[config.mk]
export PLATFORM = ihp-sg13g2
export DESIGN_NAME = car_status_ctrl
export DESIGN_NICKNAME = d
export VERILOG_FILES = /design/src/rtl/car_status_ctrl.sv
export SDC_FILE = /design/constraint.sdc
export NUM_CORES = 1
export LEC_CHECK = 0
export BUFFER_PORTS_ARGS = -buffer_cell sg13g2_buf_2
export CAP_MARGIN = 30
export CORE_ASPECT_RATIO = 0.7
export CORE_MARGIN = 20
export CORE_UTILIZATION = 25
export CTS_CLUSTER_DIAMETER = 200
export DETAILED_ROUTE_END_ITERATION = 6
export HOLD_SLACK_MARGIN = 0.06
export PLACE_DENSITY = 0.36
export SLEW_MARGIN = 20
export SYNTH_ARGS = -nofsm -noshare
export SYNTH_HDL_FRONTEND = slang
export SYNTH_HIERARCHICAL = 1
export SYNTH_SLANG_ARGS = --single-unit
[constraint.sdc]
create_clock -name clk -period 1.25 [get_ports clk]
set_input_delay 0.0625 -clock clk [delete_from_list [all_inputs] [get_ports clk]]
set_output_delay 0.0625 -clock clk [all_outputs]
set_load 0.02 [all_outputs]
[src/rtl/car_status_ctrl.sv]
// Driver-input front end: sync + debounce of buttons/brake, turn/hazard FSM, registered car_status.
// Optional LEFT/RIGHT auto-cancel timer is built when CAR_STATUS_AUTO_CANCEL_EN is defined.

module car_status_debounce #(
  parameter int DEBOUNCE_CYCLES = 20000
) (
  input  logic clk,
  input  logic rst,
  input  logic i_raw,
  output logic o_deb
);
  localparam int CW = $clog2(DEBOUNCE_CYCLES);
  localparam logic [CW-1:0] CNT_MAX = CW'(DEBOUNCE_CYCLES - 1);

  logic          r_s1, r_s2, r_deb;
  logic [CW-1:0] r_cnt;

  always_ff @(posedge clk or posedge rst) begin
    if (rst) begin
      r_s1  <= 1'b0;
      r_s2  <= 1'b0;
      r_deb <= 1'b0;
      r_cnt <= '0;
    end else begin
      r_s1 <= i_raw;
      r_s2 <= r_s1;
      if (r_s2 == r_deb) begin
        r_cnt <= '0;
      end else if (r_cnt == CNT_MAX) begin
        r_deb <= r_s2;
        r_cnt <= '0;
      end else begin
        r_cnt <= r_cnt + 1'b1;
      end
    end
  end

  assign o_deb = r_deb;
endmodule

module car_status_ctrl #(
  parameter int DEBOUNCE_CYCLES = 20000,
  parameter int AUTO_OFF_CYCLES = 50000000
) (
  input  logic       clk,
  input  logic       rst,
  input  logic       btn_left,
  input  logic       btn_right,
  input  logic       btn_hazard,
  input  logic       sw_brake,
  output logic [3:0] car_status,
  output logic       status_chg
);
  typedef enum logic [1:0] {IDLE, LEFT, RIGHT, HAZARD} state_t;

  if (DEBOUNCE_CYCLES < 2) begin : g_chk_db
    $error("DEBOUNCE_CYCLES must be at least 2");
  end
  if (AUTO_OFF_CYCLES < 2) begin : g_chk_ao
    $error("AUTO_OFF_CYCLES must be at least 2");
  end

  // Input order: [0] left, [1] right, [2] hazard, [3] brake
  logic [3:0] w_raw, w_deb;
  assign w_raw = {sw_brake, btn_hazard, btn_right, btn_left};

  for (genvar gi = 0; gi < 4; gi++) begin : g_in
    car_status_debounce #(.DEBOUNCE_CYCLES(DEBOUNCE_CYCLES)) u_db (
      .clk   (clk),
      .rst   (rst),
      .i_raw (w_raw[gi]),
      .o_deb (w_deb[gi])
    );
  end

  logic [2:0] r_deb_d, w_press;
  logic       r_brake_d;
  state_t     r_state, r_saved, w_next;
  logic       w_save;
  logic [3:0] r_status, w_status;
  logic       r_chg;

  assign w_press = w_deb[2:0] & ~r_deb_d;

`ifdef CAR_STATUS_AUTO_CANCEL_EN
  localparam int TW = $clog2(AUTO_OFF_CYCLES);
  localparam logic [TW-1:0] TMR_MAX = TW'(AUTO_OFF_CYCLES - 1);
  logic [TW-1:0] r_timer;
  logic          w_expired;
  assign w_expired = (r_state == LEFT || r_state == RIGHT) && (r_timer == TMR_MAX);

  always_ff @(posedge clk or posedge rst) begin
    if (rst)
      r_timer <= '0;
    else if (w_next != r_state || !(r_state == LEFT || r_state == RIGHT))
      r_timer <= '0;
    else
      r_timer <= r_timer + 1'b1;
  end
`endif

  always_ff @(posedge clk or posedge rst) begin
    if (rst) begin
      r_deb_d   <= '0;
      r_brake_d <= 1'b0;
      r_state   <= IDLE;
      r_saved   <= IDLE;
    end else begin
      r_deb_d   <= w_deb[2:0];
      // Brake waits one extra cycle so it lines up with the FSM-path latency
      r_brake_d <= w_deb[3];
      r_state   <= w_next;
      if (w_save) r_saved <= r_state;
    end
  end

  always_comb begin
    w_next = r_state;
    w_save = 1'b0;
    if (w_press[2]) begin
      if (r_state == HAZARD) begin
        w_next = r_saved;
      end else begin
        w_next = HAZARD;
        w_save = 1'b1;
      end
    end else if (r_state != HAZARD && !(w_press[0] && w_press[1])) begin
      case (r_state)
        IDLE:  if (w_press[0]) w_next = LEFT;  else if (w_press[1]) w_next = RIGHT;
        LEFT:  if (w_press[0]) w_next = IDLE;  else if (w_press[1]) w_next = RIGHT;
        RIGHT: if (w_press[1]) w_next = IDLE;  else if (w_press[0]) w_next = LEFT;
        default: w_next = r_state;
      endcase
    end
`ifdef CAR_STATUS_AUTO_CANCEL_EN
    // Any press-driven transition wins over expiry
    if (w_next == r_state && w_expired) w_next = IDLE;
`endif
  end

  assign w_status = {r_brake_d, r_state == HAZARD, r_state == RIGHT, r_state == LEFT};

  always_ff @(posedge clk or posedge rst) begin
    if (rst) begin
      r_status <= 4'b0000;
      r_chg    <= 1'b0;
    end else begin
      r_status <= w_status;
      r_chg    <= (w_status != r_status);
    end
  end

  assign car_status = r_status;
  assign status_chg = r_chg;
endmodule
==> results.txt, run 1 <==
----------------------------------------------------
[Floorplanning]
  Number of rows created at floorplan ... 36
  CORE AREA ... 0.0274 sq mm
  Number of top-level pins ... 11
  Height of the die ... 181 um
  Initial cell density of the core ... 25.9%
  Die extent in x ... 241 um
  Well Taps ... 0
  Die footprint ... 0.0437 sq mm

[STA]
  Transition time of the tightest slew-check pin ... 0.272 ns
  Final Hold Viols ... 0
  Summed negative setup slack over all endpoints ... 0 ns
  Setup repair after global routing missed its margin ... no
  Hold_ws ... 0.0775 ns
  Max-fanout violation count ... 1
  Total of endpoints with negative setup slack in the final report ... 0
  Clk_skew ... 0.00605 ns
  Maximum clock rate ... 913 MHz
  Max-slew headroom ... 89.2%
  Worst path setup slack after routing ... 0.154 ns
  Period utilisation layout ... 87.7%
  Crit path time final ... 1.10 ns
  Slew Viols, Final ... 0

[Power and ir drop]
  Proportion of power drawn by flip-flops and latches ... 56.1%
  Proportion of total power due to net switching ... 14.6%
  Static power due to leakage ... 1240 nW
  Net switching power ... 0.000971 W
  Internal power ... 0.00570 W
  Share of total power in combinational logic ... 1.6%
  Worst supply voltage drop on vdd ... 16400 uV
  Pwr per Cell Area ... 822 mW/mm^2
  Clock share of power ... 42.3%

[Worst setup path]
  Slowest stage cell on the critical path ... sg13g2_and4_1
  Count of buffering cells on the critical path with inverters included ... 1
  R2R setup slack ... 0.15 ns
  CP Depth ... 5
  Cell breakdown of the critical path ... and4_1 > buf_1 > nand4_1 > xor2_1 > nor2_1
  Max incr delay on CP ... 0.25 ns
  Critical path endpoint category ... flop
  Worst Reg-to-Reg Cells ... 5
  Crit path max-delay family ... simple AND/OR/NAND/NOR gates
  Max Fanout on Critical Path ... 7
  Worst path required time ... 1.42 ns
  Setup crit end ... g_in[3].u_db/r_cnt[9]
  Startpoint type of the worst setup path ... flop
  Crit Path Category ... reg2reg
  Crit path launch ... g_in[3].u_db/r_cnt[1]
  Source of the worst register-to-register timing path ... g_in[3].u_db/r_cnt[1]
  Reg2reg end ... g_in[3].u_db/r_cnt[9]
  Arrival time at the worst endpoint ... 1.26 ns

[Synth]
  Syn Inst Count ... 368
  Sequential cell area fraction in the yosys report ... 58.7%
  Number of synthesis warnings ... 7
  Synthesized area divided by synthesized cell count ... 19.3 sq um
  Synth Cell Area ... 0.00710 sq mm
  Most common flop cell mapped by yosys ... sg13g2_dfrbpq_1
  Flip-flop and latch count after synthesis ... 85
  Net count after synthesis ... 374
  Number of distinct standard cells referenced by the synthesized netlist ... 28

[Place]
  Placement Cell Area ... 0.00724 sq mm
  Port Buffer Count ... 10
  Placer's final routability congestion estimate ... 0.460
  Worst Setup Slack post-DPL ... 0.166 ns
  Post-detail-place hpwl ... 7130 um

[CTS]
  Post-CTS setup buffers ... 0
  Number of sinks driven by the clock tree ... 85
  Clock transition at path regs ... 0.03 ns
  Clock Tree Buf Depth ... 2
  Total number of H-tree levels ... 4
  Number of buffers created by CTS ... 17
  Clock root cell ... sg13g2_buf_8
  Skew-Pair Late Insertion Delay ... 0.29 ns
  CTS tree ... built

[Cells and area]
  Share of post-route cells with drive strength above 1 ... 11.8%
  Most common cell after layout, fill and taps aside ... sg13g2_dfrbpq_1
  Final nets ... 422
  Synth-to-layout area growth ... 14.3%
  Post-route cell area ... 0.00811 sq mm
  Number of diodes added for antenna fixing ... 0
  Commonest non-fill, non-tap cells in the layout ... sg13g2_dfrbpq_1 (85), sg13g2_nor2_1 (69), sg13g2_xor2_1 (36)

[Status]
  Violated checks ... max-fanout violations
  Run status ... finished with violations

[Global routing]
  Overall routing resource usage ... 3.28%
  Maximum number of pins on one net before global-route repair ... 17
  Initial antenna violation count ... 0
  Wire length of the first global-routing pass ... 16800 um
  Global-route congestion overflow total ... 0
  Via count of the first global-routing pass ... 2809

[Drt]
  Routed Antenna Nets ... 0
  Average wire per cell in the routed design ... 23.2 um
  Total routed wirelength ... 9860 um
  Drc violations ... 0
  Iter 0 DRT Violations ... 36
  Average vias per placed instance ... 6.04
  Number of vias after detailed routing ... 2569
  Length of the first detailed-routing pass in iterations ... 5

[Run]
  Max cap viols ... 0

[Min path]
  Worst hold path type ... in2async

----------------------------------------------------
==> Yosys cell counts (6+ instances only) <==
library cell	instances	area (sq um)
sg13g2_a21oi_1	8	72.6
sg13g2_and2_1	9	81.6
sg13g2_and4_1	8	116
sg13g2_dfrbpq_1	85	4160
sg13g2_inv_1	16	87.1
sg13g2_nand2_1	6	43.5
sg13g2_nand2_2	8	87.1
sg13g2_nand3_1	30	272
sg13g2_nand4_1	17	185
sg13g2_nor2_1	69	501
sg13g2_nor3_1	7	63.5
sg13g2_o21ai_1	16	145
sg13g2_xnor2_1	17	247
sg13g2_xor2_1	36	523
==> cell families after synthesis <==
group / share of synthesized area [%]
multiplexers: 1.02
XOR/XNOR: 10.8
flip-flops: 58.7
buffers and inverters: 2.97
AO/OA/AOI/OAI: 3.76
AND/OR/NAND/NOR: 22.7
==> registers in the layout, indices dropped and copies added (netlist names) <==
name	count
g_in.u_db/r_s2	4
r_saved	2
status_chg	1
r_brake_d	1
g_in.u_db/o_deb	4
g_in.u_db/r_cnt	60
car_status	4
r_state	2
r_deb_d	3
g_in.u_db/r_s1	4
==> worst min path at each step <==
stage                    start                end  slack [ns]  depth (start not counted)
finish                     rst  g_in[0].u_db/r_s1        0.08                          2
global route               rst  g_in[0].u_db/r_s1        0.11                          2
CTS                        rst  g_in[0].u_db/r_s2        0.09                          2
detailed placement  btn_hazard  g_in[2].u_db/r_s1        0.15                          1
global placement     btn_right  g_in[1].u_db/r_s1        0.15                          1
floorplan             btn_left  g_in[0].u_db/r_s1        0.09                          0
==> power by group through the flow <==
stage | sequential [W] | clock [W] | combinational [W]
2_1_floorplan | 0.00377 | 0 | 0.0000666
3_3_place_gp | 0.00377 | 0 | 0.000104
3_5_place_dp | 0.00378 | 0 | 0.000102
4_1_cts | 0.00374 | 0.00290 | 0.000110
5_1_grt | 0.00375 | 0.00301 | 0.000122
6_report | 0.00374 | 0.00282 | 0.000105
==> per-stage QoR <==
stage          std cells  power, W  utilization [%]
3_3_place_gp         393   0.00388             26.4
4_1_cts              425   0.00675             29.6
3_5_place_dp         393   0.00388             26.4
5_1_grt              425   0.00688             29.6
2_1_floorplan        368   0.00384                -
6_report             425   0.00667             29.6
==> routing by layer <==
metal | global-route usage (%) | vias up | share of wire, % | wire length (um)
Metal5 | 0 | - | 0 | 0
Metal3 | 6.40 | 14 | 53 | 5240
Metal1 | - | 1421 | - | -
Metal2 | 6.71 | 1134 | 46 | 4580
Metal4 | 0 | 0 | 0.44 | 43
==> repair_timing <==
action,in CTS,in global routing
hold buffers,4,0
gates resized for setup,0,0
endpoints found under the hold margin,4,0
==> worst reg2reg max path, stage delays in order, from the launching register on <==
cell             delay (ns)
sg13g2_dfrbpq_1        0.21
sg13g2_and4_1          0.25
sg13g2_buf_1           0.17
sg13g2_nand4_1         0.15
sg13g2_xor2_1          0.13
sg13g2_nor2_1          0.06
==> final cells by class <==
cell class	count	area, sq um
clock buffers	17	749
clock inverters	11	59.9
fillers	1797	19300
inverters	16	87.1
multi-input cells	259	2720
flip-flops and latches	85	4160
repair buffers	37	328
No activity file was read; power rests on OpenSTA's default activity.
==> inputs of run 2 (changes only) <==
--- a/config.mk
+++ b/config.mk
@@ -9,11 +9,11 @@
 export CAP_MARGIN = 30
 export CORE_ASPECT_RATIO = 0.7
 export CORE_MARGIN = 20
-export CORE_UTILIZATION = 25
+export CORE_UTILIZATION = 35
 export CTS_CLUSTER_DIAMETER = 200
 export DETAILED_ROUTE_END_ITERATION = 6
 export HOLD_SLACK_MARGIN = 0.06
-export PLACE_DENSITY = 0.36
+export PLACE_DENSITY = 0.47
 export SLEW_MARGIN = 20
 export SYNTH_ARGS = -nofsm -noshare
 export SYNTH_HDL_FRONTEND = slang
==> results.txt, run 2 (same netlist as run 1, synthesis figures left out) <==
----------------------------------------------------
[CTS]
  PostCTS Resize Cnt ... 0 (unchanged)
  Clock Tree Buf Depth ... 2 (unchanged)
  Total number of H-tree levels ... 4 (unchanged)
  Number of buffers created by CTS ... 17 (unchanged)
  Number of sinks driven by the clock tree ... 85 (unchanged)
  Clock root cell ... sg13g2_buf_8
  Skew-Pair Late Insertion Delay ... 0.29 ns (about the same)
  Post-CTS setup buffers ... 0 (unchanged)
  Clock transition at path regs ... 0.03 ns (about the same)
  CTS tree ... built

[Drt]
  Total routed wirelength ... 9390 um (-4.8%)
  Average wire per cell in the routed design ... 22.1 um (-4.8%)
  Routed Antenna Nets ... 0 (unchanged)
  Length of the first detailed-routing pass in iterations ... 4 (-1)
  Iter 0 DRT Violations ... 60 (+67%)
  Average vias per placed instance ... 6.11 (+1.1%)
  Drc violations ... 0 (unchanged)
  Number of vias after detailed routing ... 2597 (+1.1%)

[Run]
  Max cap viols ... 0 (unchanged)

[STA]
  Slew Viols, Final ... 0 (unchanged)
  Crit path time final ... 1.10 ns (+0.000646 ns)
  Period utilisation layout ... 87.7% (about the same)
  Max-fanout violation count ... 1 (unchanged)
  Transition time of the tightest slew-check pin ... 0.277 ns (+0.00527 ns)
  Final Hold Viols ... 0 (unchanged)
  Summed negative setup slack over all endpoints ... 0 ns (unchanged)
  Maximum clock rate ... 912 MHz (about the same)
  Setup repair after global routing missed its margin ... no
  Clk_skew ... 0.00548 ns (-0.000576 ns)
  Max-slew headroom ... 89.0% (-0.21 points)
  Total of endpoints with negative setup slack in the final report ... 0 (unchanged)

[Place]
  Port Buffer Count ... 10 (unchanged)
  Placer's final routability congestion estimate ... 0.460 (about the same)
  Placement Cell Area ... 0.00723 sq mm (about the same)
  Post-detail-place hpwl ... 6800 um (-4.6%)

[Cells and area]
  Number of diodes added for antenna fixing ... 0 (unchanged)
  Most common cell after layout, fill and taps aside ... sg13g2_dfrbpq_1
  Number of flip-flops under the largest register name ... 60 (unchanged)
  Post-route cell area ... 0.00811 sq mm (about the same)
  Register with the most flip-flops ... g_in.u_db/r_cnt
  Synth-to-layout area growth ... 14.3% (about the same)
  Final core utilization ... 42.1% (+12 points)
  Commonest non-fill, non-tap cells in the layout ... sg13g2_dfrbpq_1 (85), sg13g2_nor2_1 (69), sg13g2_xor2_1 (36)
  Final nets ... 422 (unchanged)
  Share of post-route cells with drive strength above 1 ... 11.5% (-0.24 points)
  FILL cells ... 1161 (-35%)

[Worst setup path]
  Source of the worst register-to-register timing path ... g_in[2].u_db/r_cnt[0]
  R2R setup slack ... 0.15 ns (about the same)
  Arrival time at the worst endpoint ... 1.27 ns (about the same)
  Crit path launch ... g_in[2].u_db/r_cnt[0]
  Startpoint type of the worst setup path ... flop
  Slowest stage cell on the critical path ... sg13g2_dfrbpq_1
  Max incr delay on CP ... 0.22 ns (-0.03 ns)
  Max Fanout on Critical Path ... 8 (+1)
  Cell breakdown of the critical path ... and4_1 > buf_1 > nand4_1 > xor2_1 > nor2_1
  Crit Path Category ... reg2reg
  Worst path required time ... 1.42 ns (about the same)
  Critical path endpoint category ... flop

[Global routing]
  Initial antenna violation count ... 0 (unchanged)
  Global-route congestion overflow total ... 0 (unchanged)
  Maximum number of pins on one net before global-route repair ... 17 (unchanged)
  Overall routing resource usage ... 4.04% (+0.76 points)
  Wire length of the first global-routing pass ... 15800 um (-5.6%)
  Via count of the first global-routing pass ... 2732 (-2.7%)

[Power and ir drop]
  Static power due to leakage ... 740 nW (-41%)
  Worst supply voltage drop on vdd ... 12100 uV (-26%)
  Pwr per Cell Area ... 819 mW/mm^2 (-0.35%)

[Status]
  Run status ... finished with violations
  Violated checks ... max-fanout violations

[Floorplanning]
  Die footprint ... 0.0334 sq mm (-23%)
  CORE AREA ... 0.0193 sq mm (-30%)
  Number of top-level pins ... 11 (unchanged)
  Well Taps ... 0 (unchanged)
  Height of the die ... 159 um (-12%)
  Number of rows created at floorplan ... 30 (-17%)
  Initial cell density of the core ... 36.8% (+11 points)
  Die extent in x ... 210 um (-13%)

[Min path]
  Worst hold path type ... in2async

----------------------------------------------------
==> run 2: changes by cell type in the layout (fill, tap and decap cells not counted) <==
cell          delta
sg13g2_buf_1     +1
sg13g2_buf_2     -1
==> run 2: per-layer routing <==
metal	wire length (um)	GRT usage (%)	up-vias	part of all wire [%]
Metal5	0	0	-	0
Metal2	4400	8.60	1165	47
Metal4	30	0	0	0.32
Metal1	-	-	1422	-
Metal3	4960	7.62	10	53
==> run 2: path summary, 6_finish.rpt <==
path / to / depth (start not counted)
max: g_in[2].u_db/r_cnt[9] / 5
min reg2reg: g_in[2].u_db/r_s2 / 0
max in group asynchronous: g_in[2].u_db/r_cnt[3] / 3
min in group clk: g_in[2].u_db/r_s2 / 0
max reg2reg: g_in[2].u_db/r_cnt[9] / 5
min: g_in[3].u_db/r_cnt[13] / 2
==> run 2: report_power, final <==
group / internal, W / switching [W] / total [W]
registers: 0.00372 / 0.0000220 / 0.00374
clock network: 0.00194 / 0.000856 / 0.00280
logic: 0.0000383 / 0.0000677 / 0.000106
total: 0.00570 / 0.000946 / 0.00664
==> run 2: metrics by stage <==
stage | setup slack [ns] | instances | hold slack, ns | total power (W)
floorplan | 0.357 | 368 | 0.0947 | 0.00384
global placement | 0.161 | 393 | 0.155 | 0.00388
detailed placement | 0.158 | 393 | 0.157 | 0.00388
CTS | 0.148 | 425 | 0.0633 | 0.00672
global route | 0.0480 | 425 | 0.0845 | 0.00682
finish | 0.154 | 425 | 0.0673 | 0.00664
==> run 2: critical path: cells and delay by family, from the launching register on <==
kind	cells	cell delay [ns]
XOR/XNOR	1	0.13
AND/OR/NAND/NOR	3	0.43
flip-flops	1	0.22
buffers and inverters	1	0.18
==> run 2: area by class of cell <==
cell class | instances | area, sq um | share of cell area [%]
Clock inverter | 11 | 59.9 | 0.738
Multi-Input combinational cell | 259 | 2720 | 33.6
Sequential cell | 85 | 4160 | 51.4
Timing Repair Buffer | 37 | 327 | 4.03
Clock buffer | 17 | 749 | 9.24
Inverter | 16 | 87.1 | 1.07
==> run 2: what timing repair did <==
action / 4_1_cts / 5_1_grt
hold buffers: 4 / 0
hold endpoints to repair: 4 / 0
endpoints found under the setup margin: 0 / 0
==> inputs of run 3 (changes only) <==
--- a/config.mk
+++ b/config.mk
@@ -5,6 +5,7 @@
 export SDC_FILE = /design/constraint.sdc
 export NUM_CORES = 1
 export LEC_CHECK = 0
+export ABC_AREA = 1
 export BUFFER_PORTS_ARGS = -buffer_cell sg13g2_buf_2
 export CAP_MARGIN = 30
 export CORE_ASPECT_RATIO = 0.7
==> results.txt, run 3 <==
----------------------------------------------------
[Status]
  Run status ... finished with violations
  Violated checks ... max-fanout violations, negative setup slack

[Place]
  Post-detail-place hpwl ... 6720 um (-1.2%)
  Port Buffer Count ... 10 (unchanged)
  Placed cell count ... 452 (+15%)
  Placement Cell Area ... 0.00720 sq mm (-0.48%)
  Worst Setup Slack post-DPL ... 0.0270 ns (-0.131 ns)
  Placer's final routability congestion estimate ... 0.458 (-0.39%)

[Drt]
  Total routed wirelength ... 9480 um (+1.0%)
  Number of vias after detailed routing ... 2749 (+5.9%)
  Average vias per placed instance ... 5.56 (-8.9%)
  Iter 0 DRT Violations ... 56 (-6.7%)
  Drc violations ... 0 (unchanged)
  Length of the first detailed-routing pass in iterations ... 4 (unchanged)
  Average wire per cell in the routed design ... 19.2 um (-13%)
  Routed Antenna Nets ... 0 (unchanged)

[Synth]
  Commonest cells in the synthesized netlist ... sg13g2_dfrbpq_1 (85), sg13g2_inv_1 (70), sg13g2_nor2_1 (69), sg13g2_nor3_1 (52), sg13g2_nand2_1 (43)
  Sequential cell area fraction in the yosys report ... 60.7% (+2.0 points)
  Dominant cells by area after synthesis ... sg13g2_dfrbpq_1 (61%), sg13g2_nor2_1 (7.3%), sg13g2_nor3_1 (6.9%)
  Synthesized area divided by synthesized cell count ... 16.8 sq um (-13%)
  Area share of the leading cell type in the synthesized netlist ... 60.7% (+2.0 points)
  Flip-flop and latch count after synthesis ... 85 (unchanged)
  Most common flop cell mapped by yosys ... sg13g2_dfrbpq_1
  Net count after synthesis ... 414 (+11%)
  Most common cell in the netlist ... sg13g2_dfrbpq_1
  Synth Cell Area ... 0.00686 sq mm (-3.3%)
  Most area-hungry cell type in the Yosys netlist ... sg13g2_dfrbpq_1
  Number of synthesis warnings ... 7 (unchanged)
  Number of distinct standard cells referenced by the synthesized netlist ... 21 (-25%)
  Syn Inst Count ... 408 (+11%)

[Floorplanning]
  CORE AREA ... 0.0189 sq mm (-1.7%)
  Die extent in x ... 207 um (-1.4%)
  Initial cell density of the core ... 36.2% (-0.62 points)
  Number of rows created at floorplan ... 30 (unchanged)
  Height of the die ... 157 um (-1.3%)
  Well Taps ... 0 (unchanged)
  Number of top-level pins ... 11 (unchanged)
  Die footprint ... 0.0326 sq mm (-2.6%)

[Global routing]
  Wire length of the first global-routing pass ... 16000 um (+0.82%)
  Maximum number of pins on one net before global-route repair ... 17 (unchanged)
  Via count of the first global-routing pass ... 2970 (+8.7%)
  Busiest grt layer ... Metal2
  Routing usage on Metal2 ... 8.98% (+0.38 points)
  Global-route congestion overflow total ... 0 (unchanged)
  Fraction of Metal4 tracks used by global routing ... 0% (unchanged)
  Initial antenna violation count ... 0 (unchanged)
  Overall routing resource usage ... 4.30% (+0.26 points)
  Metal3 GRT Util ... 8.25% (+0.64 points)

[STA]
  Total of endpoints with negative setup slack in the final report ... 2 (+2)
  Final Hold Viols ... 0 (unchanged)
  Transition time of the tightest slew-check pin ... 0.234 ns (-0.0429 ns)
  Clk_skew ... 0.00536 ns (-0.000117 ns)
  Summed negative setup slack over all endpoints ... -0.0343 ns (-0.0343 ns)
  Maximum clock rate ... 788 MHz (-14%)
  Slew Viols, Final ... 0 (unchanged)
  Max-fanout violation count ... 1 (unchanged)
  Period utilisation layout ... 102% (+14 points)
  Setup repair after global routing missed its margin ... yes
  Crit path time final ... 1.27 ns (+0.173 ns)
  Max-slew headroom ... 90.7% (+1.7 points)
  Worst path setup slack after routing ... -0.0195 ns (-0.173 ns)

[Cells and area]
  Final nets ... 491 (+16%)
  Register with the most flip-flops ... g_in.u_db/r_cnt
  Commonest non-fill, non-tap cells in the layout ... sg13g2_inv_1 (78), sg13g2_dfrbpq_1 (75), sg13g2_nor2_1 (66)
  Final core utilization ... 43.2% (+1.2 points)
  Number of diodes added for antenna fixing ... 0 (unchanged)
  Post-route cell area ... 0.00819 sq mm (+1.0%)
  Most common cell after layout, fill and taps aside ... sg13g2_inv_1
  Layout Cells excl Fill ... 494 (+16%)
  Share of post-route cells with drive strength above 1 ... 16.8% (+5.3 points)
  Number of flip-flops under the largest register name ... 60 (unchanged)
  Synth-to-layout area growth ... 19.4%

[CTS]
  CTS tree ... built
  Skew-Pair Late Insertion Delay ... 0.30 ns (about the same)
  Total number of H-tree levels ... 4 (unchanged)
  Clock Tree Buf Depth ... 2 (unchanged)
  Clock transition at path regs ... 0.03 ns (about the same)
  Number of buffers created by CTS ... 17 (unchanged)
  Number of sinks driven by the clock tree ... 85 (unchanged)
  Clock root cell ... sg13g2_buf_8

[Worst setup path]
  Source of the worst register-to-register timing path ... g_in[2].u_db/r_cnt[0]
  Arrival time at the worst endpoint ... 1.45 ns (+0.18 ns)
  Startpoint type of the worst setup path ... flop
  Worst path required time ... 1.43 ns (about the same)
  Slowest stage cell on the critical path ... sg13g2_dfrbpq_2
  Worst Reg-to-Reg Cells ... 9 (+4)
  R2R setup slack ... -0.02 ns (-0.17 ns)
  Max incr delay on CP ... 0.19 ns (-0.03 ns)
  Reg2reg end ... g_in[2].u_db/r_cnt[13]
  Max Fanout on Critical Path ... 4 (-4)
  Most common cell on crit path ... sg13g2_nor3_2
  Crit Path Category ... reg2reg
  Critical path endpoint category ... flop
  Cell breakdown of the critical path ... nand2_2 > nor3_2 > nand3_1 > nor3_2 > nand3_1 > nor3_2 > buf_1 > o21ai_1 > nor2b_1

[Power and ir drop]
  Static power due to leakage ... 717 nW (-3.1%)
  Worst supply voltage drop on vdd ... 7030 uV (-42%)
  Pwr per Cell Area ... 813 mW/mm^2 (-0.84%)

[Min path]
  Worst hold path type ... in2async

[Run]
  Max cap viols ... 0 (unchanged)

----------------------------------------------------
run 3: kinds of logic (layout without fill, tap and decap cells):
family / count (synthesis) / in the layout / synth area share [%]
and+or+nand+nor: 227 / 227 / 29.3
DFF: 85 / 85 / 60.7
buffers and inverters: 75 / 161 / 6.19
AOI/OAI and AO/OA: 12 / 12 / 1.72
xor gates and xnor gates: 5 / 5 / 1.06
muxes: 4 / 4 / 1.06
run 3: cell type report:
| class | count | area, sq um |
|---|---|---|
| clock buffers | 17 | 749 |
| clock inverters | 11 | 59.9 |
| fillers | 1131 | 10800 |
| inverters | 75 | 430 |
| multi-input cells | 248 | 2290 |
| flip-flops and latches | 85 | 4180 |
| repair buffers | 58 | 481 |
run 3: power by group:
part           switching (W)  internal, W  total [W]
logic              0.0000755    0.0000371   0.000113
clock network       0.000867      0.00194    0.00281
registers          0.0000141      0.00372    0.00373
run 3: worst max-delay path by stage:
stage	from	endpoint	slack (ns)	depth (start not counted)
after floorplan	g_in[0].u_db/r_cnt[0]	g_in[0].u_db/r_cnt[14]	0.04	9
after global placement	g_in[2].u_db/r_cnt[0]	g_in[2].u_db/r_cnt[14]	0.04	9
after detailed placement	g_in[2].u_db/r_cnt[0]	g_in[2].u_db/r_cnt[14]	0.03	9
after CTS	g_in[2].u_db/r_cnt[1]	g_in[2].u_db/r_cnt[14]	0.001	9
after global routing	g_in[2].u_db/r_cnt[0]	g_in[2].u_db/r_cnt[13]	-0.09	9
final	g_in[2].u_db/r_cnt[0]	g_in[2].u_db/r_cnt[13]	-0.02	9
run 3: what timing repair did:
item / CTS / global route
endpoints found under the hold margin: 4 / 0
endpoints found under the setup margin: 1 / 11
hold buffers: 4 / 0
setup buffers: 0 / 10
pin swaps: 0 / 5
resized for setup: 1 / 18
run 3: stage by stage:
stage / hold slack (ns) / power [W]
after floorplan: 0.0947 / 0.00382
after global placement: 0.154 / 0.00386
after detailed placement: 0.154 / 0.00386
after CTS: 0.0793 / 0.00671
after global routing: 0.0878 / 0.00685
final: 0.0809 / 0.00665
run 3: per-layer routing:
metal / part of all wire (%) / vias to the layer above / wire, um
Metal5: 0 / - / 0
Metal4: 0.22 / 0 / 21
Metal3: 52 / 8 / 4950
Metal2: 48 / 1212 / 4510
Metal1: - / 1529 / -
run 3: worst max-delay path: cells and delay by family (launching register included):
family                 cells  cell delay (ns)
flip-flops                 1             0.19
buffers and inverters      1             0.12
AO/OA/AOI/OAI              1             0.06
AND/OR/NAND/NOR            7             0.78
